===== src/rtl/cpu_types_pkg.sv =====
// rtl/cpu_types_pkg.sv - shared CPU datapath types, including write-back arbiter types
package cpu_types_pkg;

  typedef logic [31:0] word_t;
  typedef logic [4:0]  regbits_t;

  typedef struct packed {
    regbits_t sel;
    word_t    dat;
  } wb_req_t;

  typedef enum logic [2:0] {
    EMPTY,
    A_ONLY,
    B_ONLY,
    BOTH_A_OLD,
    BOTH_B_OLD
  } wbarb_state_t;

  function automatic word_t reg_decode(input regbits_t r);
    word_t m;
    m    = '0;
    m[r] = 1'b1;
    return m;
  endfunction

endpackage


===== src/rtl/wb_slot.sv =====
// rtl/wb_slot.sv - one-entry write-back holding slot with valid/ready handshake
module wb_slot
  import cpu_types_pkg::*;
(
  input  logic    CLK,
  input  logic    RST,
  input  logic    in_valid,
  output logic    in_ready,
  input  wb_req_t in_req,
  input  logic    grant,
  output logic    valid,
  output wb_req_t req
);

  logic load;

  // A granted slot frees up this cycle, so it may refill on the same edge.
  assign in_ready = !RST && (!valid || grant);
  assign load     = in_valid && in_ready;

  always_ff @(posedge CLK or posedge RST) begin
    if (RST) begin
      valid <= 1'b0;
      req   <= '0;
    end else if (load) begin
      valid <= 1'b1;
      req   <= in_req;
    end else if (grant) begin
      valid <= 1'b0;
    end
  end

endmodule


===== src/rtl/rf_wb_arbiter.sv =====
// rtl/rf_wb_arbiter.sv - oldest-first arbiter for the single register-file write port
module rf_wb_arbiter
  import cpu_types_pkg::*;
#(
  parameter int NSRC = 2
) (
  input  logic        CLK,
  input  logic        RST,
  input  logic        a_valid,
  output logic        a_ready,
  input  logic [4:0]  a_sel,
  input  logic [31:0] a_dat,
  input  logic        b_valid,
  output logic        b_ready,
  input  logic [4:0]  b_sel,
  input  logic [31:0] b_dat,
  output logic        rf_wen,
  output logic [4:0]  rf_wsel,
  output logic [31:0] rf_wdat,
  output logic [31:0] pend_mask
);

  wbarb_state_t     state, state_nxt;
  logic [NSRC-1:0]  grant;
  logic             a_held, b_held;
  wb_req_t          a_in, b_in, a_req, b_req;
  logic             a_keep, b_keep, a_load, b_load;

  assign a_in = '{sel: a_sel, dat: a_dat};
  assign b_in = '{sel: b_sel, dat: b_dat};

  wb_slot u_slot_a (
    .CLK(CLK), .RST(RST), .in_valid(a_valid), .in_ready(a_ready), .in_req(a_in),
    .grant(grant[0]), .valid(a_held), .req(a_req)
  );

  wb_slot u_slot_b (
    .CLK(CLK), .RST(RST), .in_valid(b_valid), .in_ready(b_ready), .in_req(b_in),
    .grant(grant[1]), .valid(b_held), .req(b_req)
  );

  assign grant[0] = (state == A_ONLY) || (state == BOTH_A_OLD);
  assign grant[1] = (state == B_ONLY) || (state == BOTH_B_OLD);

  assign a_keep = a_held && !grant[0];
  assign b_keep = b_held && !grant[1];
  assign a_load = a_valid && a_ready;
  assign b_load = b_valid && b_ready;

  always_ff @(posedge CLK or posedge RST) begin
    if (RST) state <= EMPTY;
    else     state <= state_nxt;
  end

  // A held slot is always older than a fresh load; simultaneous loads put B first.
  always_comb begin
    state_nxt = EMPTY;
    if ((a_keep || a_load) && (b_keep || b_load)) begin
      if (a_keep && !b_keep)      state_nxt = BOTH_A_OLD;
      else if (b_keep && !a_keep) state_nxt = BOTH_B_OLD;
      else if (a_keep && b_keep)  state_nxt = state;
      else                        state_nxt = BOTH_B_OLD;
    end else if (a_keep || a_load) begin
      state_nxt = A_ONLY;
    end else if (b_keep || b_load) begin
      state_nxt = B_ONLY;
    end
  end

  always_ff @(posedge CLK or posedge RST) begin
    if (RST) begin
      rf_wen  <= 1'b0;
      rf_wsel <= '0;
      rf_wdat <= '0;
    end else if (grant[0]) begin
      rf_wen  <= (a_req.sel != '0);
      rf_wsel <= a_req.sel;
      rf_wdat <= a_req.dat;
    end else if (grant[1]) begin
      rf_wen  <= (b_req.sel != '0);
      rf_wsel <= b_req.sel;
      rf_wdat <= b_req.dat;
    end else begin
      rf_wen  <= 1'b0;
    end
  end

  always_comb begin
    pend_mask = '0;
    if (a_held) pend_mask = pend_mask | reg_decode(a_req.sel);
    if (b_held) pend_mask = pend_mask | reg_decode(b_req.sel);
    if (rf_wen) pend_mask = pend_mask | reg_decode(rf_wsel);
    pend_mask[0] = 1'b0;
  end

endmodule


===== config.mk =====
export PLATFORM = asap7
export DESIGN_NAME = rf_wb_arbiter
export DESIGN_NICKNAME = d
export VERILOG_FILES = /design/src/rtl/cpu_types_pkg.sv /design/src/rtl/wb_slot.sv /design/src/rtl/rf_wb_arbiter.sv
export SDC_FILE = /design/constraint.sdc
export NUM_CORES = 1
export LEC_CHECK = 0
export BUFFER_PORTS_ARGS = -buffer_cell BUFx4_ASAP7_75t_R
export CORE_UTILIZATION = 60
export CORNER = BC
export CTS_BUF_LIST = BUFx16f_ASAP7_75t_R
export DETAILED_ROUTE_END_ITERATION = 8
export PLACE_DENSITY = 0.87
export SLEW_MARGIN = 25
export SYNTH_ARGS = -nofsm -noshare
export SYNTH_HDL_FRONTEND = slang
export SYNTH_SLANG_ARGS = --single-unit

===== constraint.sdc =====
# times in ps, capacitances in fF
create_clock -name CLK -period 506 [get_ports CLK]
set_input_delay 101.2 -clock CLK [delete_from_list [all_inputs] [get_ports CLK]]
set_output_delay 101.2 -clock CLK [all_outputs]
set_load 0.5 [all_outputs]

# After elaboration in Yosys (flattened, before gate mapping)
# Cells that the tools add are included.
dict set report totals {
  rom_bits 0
  in_bits 78
  reg_bits 117
  out_inout_bits 72
  n_memories 0
  latchBits 0
  ramBits 0
}
dict set report classes {
  order_cmp 6
  n_shift 0
  bitwise 2
  reduce_logical 31
  n_addsub 0
  n_mul 0
  n_eq_ne 5
  n_div 0
  muxes 25
}
# op n
set ops {}
lappend ops {{$mux W32} 5}
lappend ops {{$or A32 B32 Y32} 2}
lappend ops {{$lt A5 B6 Y1 const B} 3}
lappend ops {{$demux W1 S5} 3}
lappend ops {{$ge A5 B1 Y1 const B} 3}
lappend ops {{$logic_and A1 B1 Y1} 13}
lappend ops {{$mux W3} 4}
lappend ops {{$mux W5} 2}
lappend ops {{$reduce_bool A5 Y1} 2}
lappend ops {{$mux W1} 9}
lappend ops {{$logic_not A1 Y1} 7}
lappend ops {{$eq A3 B2 Y1 const B} 2}
lappend ops {{$logic_or A1 B1 Y1} 6}
lappend ops {{$reduce_bool A2 Y1} 3}
lappend ops {{$mux W2} 2}
lappend ops {{$ne A4 B4 Y1 const B} 1}
lappend ops {{$eq A3 B1 Y1 const B} 1}
lappend ops {{$eq A3 B3 Y1 const B} 1}

# Depth between registers and ports, before layout
dict set report depth {
  ltp_word 9
  depth_mapped 6
}

# Cells and area by module
# From an unflattened synthesis, not the netlist that was laid out.
dict set report hier_totals {
  hier_cells 688
  area_unflattened_um2 94.624
}
# module n_inst cells_each area_per_inst_um2 seq_area_each_um2
set by_module_without_submodules {}
lappend by_module_without_submodules {wb_slot 2 172 25.661 14.405}
lappend by_module_without_submodules {rf_wb_arbiter 1 344 43.303 15.542}

# Least setup slack after synthesis
# OpenSTA, ideal clock, no wires.
dict set report synth_path {
  path_kind {input -> output}
  start {in RST}
  end {out a_ready}
  arrival_time_ps 262.8
  required_time_ps 404.8
  setup_slack_ps 142.0
  path_stages 2
  path_buffers 0
  cell_sequence {INVx2 AND2x2}
}
dict set report synth_between {
  elab_chain_cells 2
}
# item line_no
set synth_lines {}
lappend synth_lines {{start, declared} rf_wb_arbiter.sv:8} ;# input logic RST,
lappend synth_lines {{$logic_not A1 Y1 (no source line)} --}
lappend synth_lines {{$logic_and A1 B1 Y1} wb_slot.sv:18} ;# assign in_ready = !RST && (!valid || grant);
lappend synth_lines {{end, declared} rf_wb_arbiter.sv:10} ;# output logic a_ready,
# No other way between the ends.

# Final worst setup path
# Ends and elaborated chain as after synthesis.

==> run metrics <==
Hold-fix buffers, CTS 0; flop-to-flop setup slack 227 ps; worst rel slew slack 0.164; Int Pwr 1.47 mW; starting density of the core 0.612; Most used DFF post-synth DFFASRHQNx1; hold_sp u_slot_a.req[6]$_DFFE_PP0P_; Die Span X 14.3 microns; static leakage 58.2 nW; Syn Inst Count 635; reg-to-reg endpoint u_slot_b.req[35]$_DFFE_PP0P_; Setup TNS 0 ps; hold path depth 1; Hold Vio Cnt, Final 0; share of the synthesized area in the top cell type 0.487; Synth area leader DFFASRHQNx1; Setup Fix Bufs, Post-CTS 0; Final Max Slew Viols 0; largest net degree at the start of global routing 120; Worst Max-Slew Pin Slew 267 ps; Critical Path Start Type primary input; Max Cap Viol 0; CP Buf/Inv Count 4; final net count 950; final wirelength 2.16 mm; FF-to-FF path depth 4; Mapped Area 91.2 sq um; row count 45; RD Place Congestion 0.583; worst vdd ir 5.54 mV; Cell variety after synth 24; gr ovfl total 0; hold endpoint rf_wdat[6]$_DFFE_PP0P_; GRT Util Overall 0.128; mean post-synth cell area 0.144 sq um; share of layout cells above drive strength 1 0.305; Ys Warns 1; CTS-repair resized insts 0; Synth async-reset ratio 1.00; clk sink count 117; largest cells by area after synthesis DFFASRHQNx1 49%, AO21x1 9.8%, OA21x2 8.4%; crit-path leading delay family buffers and inverters; routed len/inst 2.21 microns; Sequential Power Share 0.341; vias in the first global route 6729; status complete, no violations; Core Area 149 sq um; worst endpoint required time 405 ps; dpl hpwl 1.43 mm; final setup skew 10.2 ps; CP max-delay cell AND2x2; worst-path maximum fanout 119; nature of the critical path endpoint output port; top cells by count, synth 119 x INVx1, 117 x DFFASRHQNx1, 102 x AO21x1; io pins 150; Final Cycle Share 0.794; RSZ-0062 raised after global routing false; Diodes inserted 0; post-synthesis sequential area ratio 0.487; Die ar. 205 sq um; port buffer count 148; count leader, synth INVx1; via/cell ratio 7.43; hold crit path type reg -> reg; Worst-path clk slew 9 ps; Arrival @ worst endpoint 301 ps; #FFs+latches synth 117; Sw Pwr 0.834 mW; CTS Buf Count 17; Clk pwr share 0.217; CTS tree built; Die Y 14.3 microns; fraction of power spent switching nets 0.362; Clk Latency, worst-skew pair 49 ps; H-Tree Depth 4; clk root buf BUFx16f; Detailed Route Iter0 Violations 181; drt drc 0; PwrDens 19700 nW/um^2; worst hold slack 35.9 ps; Comb power frac 0.442; Largest stage delay, worst path 51 ps; min Tclk post-route 402 ps; synth-to-layout area growth 28.2%; fmax 2490 MHz; first-pass GRT wire length 3.40 mm; Final ANT Viol Nets 0; Most Frequent Cell on Critical Path BUFx4; DRT Pass-1 Iters 3; CTS max path bufs 2; worst setup path class in -> out; via count 7244; CP Cell Sequence BUFx4 -> INVx2 -> BUFx6f -> AND2x2 -> BUFx4; Worst R2R Start state[2]$_DFFE_PP0P_; final number of setup-violating endpoints 0
-- state kept, by name, indices dropped and copies added (netlist names) --
signal / cells
rf_wsel: 5
rf_wen: 1
state: 3
rf_wdat: 32
u_slot_b.valid: 1
u_slot_a.req: 37
u_slot_a.valid: 1
u_slot_b.req: 37
-- power groups by stage --
stage	combinational, mW	clock (mW)	sequential (mW)
4_1_cts	1.01	0.500	0.784
6_report	1.02	0.501	0.787
2_1_floorplan	0.826	0	0.742
5_1_grt	1.06	0.514	0.795
3_5_place_dp	1.01	0	0.788
3_3_place_gp	0.990	0	0.784
-- cell usage in the layout (no fill, tap or decap), drive strengths merged, types with 2 or more instances in the layout --
cell type / synthesis / routed
DFFASRHQN: 117 / 117
INV: 121 / 136
OR3: 7 / 7
OA21: 75 / 75
TIEHI: 1 / 117
AO222: 2 / 2
AOI221: 37 / 37
NAND2: 4 / 4
AO21: 104 / 104
AO22: 26 / 26
AND3: 69 / 69
AND2: 7 / 7
BUF: 49 / 168
AND5: 2 / 2
AND4: 10 / 10
-- through the flow --
| stage | area [sq um] | utilization | setup slack, ps | cells | power (mW) |
|---|---|---|---|---|---|
| after floorplan | 96.2 | - | 142 | 751 | 1.57 |
| after global placement | 110 | 0.741 | 161 | 943 | 1.77 |
| after detailed placement | 110 | 0.741 | 164 | 943 | 1.79 |
| after CTS | 117 | 0.785 | 161 | 975 | 2.30 |
| after global routing | 117 | 0.785 | 144 | 975 | 2.37 |
| final | 117 | 0.785 | 104 | 975 | 2.31 |
-- metal layers --
metal  track usage  wire length (microns)  part of all wire
M2           0.269                    646              0.30
M3           0.275                   1130              0.53
M4          0.0344                    290              0.13
M5          0.0436                     86             0.040
M6               0                      0                 0
M7               0                      0                 0
-- how the worst max path moves through the flow --
stage | endpoint | cells past startpoint | startpoint
2_1_floorplan | a_ready | 2 | RST
3_3_place_gp | b_ready | 5 | RST
3_5_place_dp | a_ready | 5 | RST
4_1_cts | b_ready | 5 | RST
5_1_grt | b_ready | 5 | RST
6_report | a_ready | 5 | RST
-- logic make-up (layout without fill, tap and decap cells) --
group	count (synthesis)	count (layout)	share of synthesized area
AO/OA/AOI/OAI	246	246	0.311
XOR/XNOR	1	1	0.00192
buffers and inverters	170	304	0.102
flip-flops	117	117	0.487
other	2	118	0.000960
AND/OR/NAND/NOR	99	99	0.0979
-- final cells by class --
cell class | count | area (sq um)
timing repair buffer | 151 | 15.4
clock buffer | 17 | 5.45
fill | 693 | 32.0
tie | 118 | 5.16
multi-input combinational | 346 | 37.5
inverter | 121 | 5.32
clock inverter | 15 | 1.11
sequential | 117 | 44.4
tap | 90 | 2.62
No activity file was read; power rests on OpenSTA's default activity.
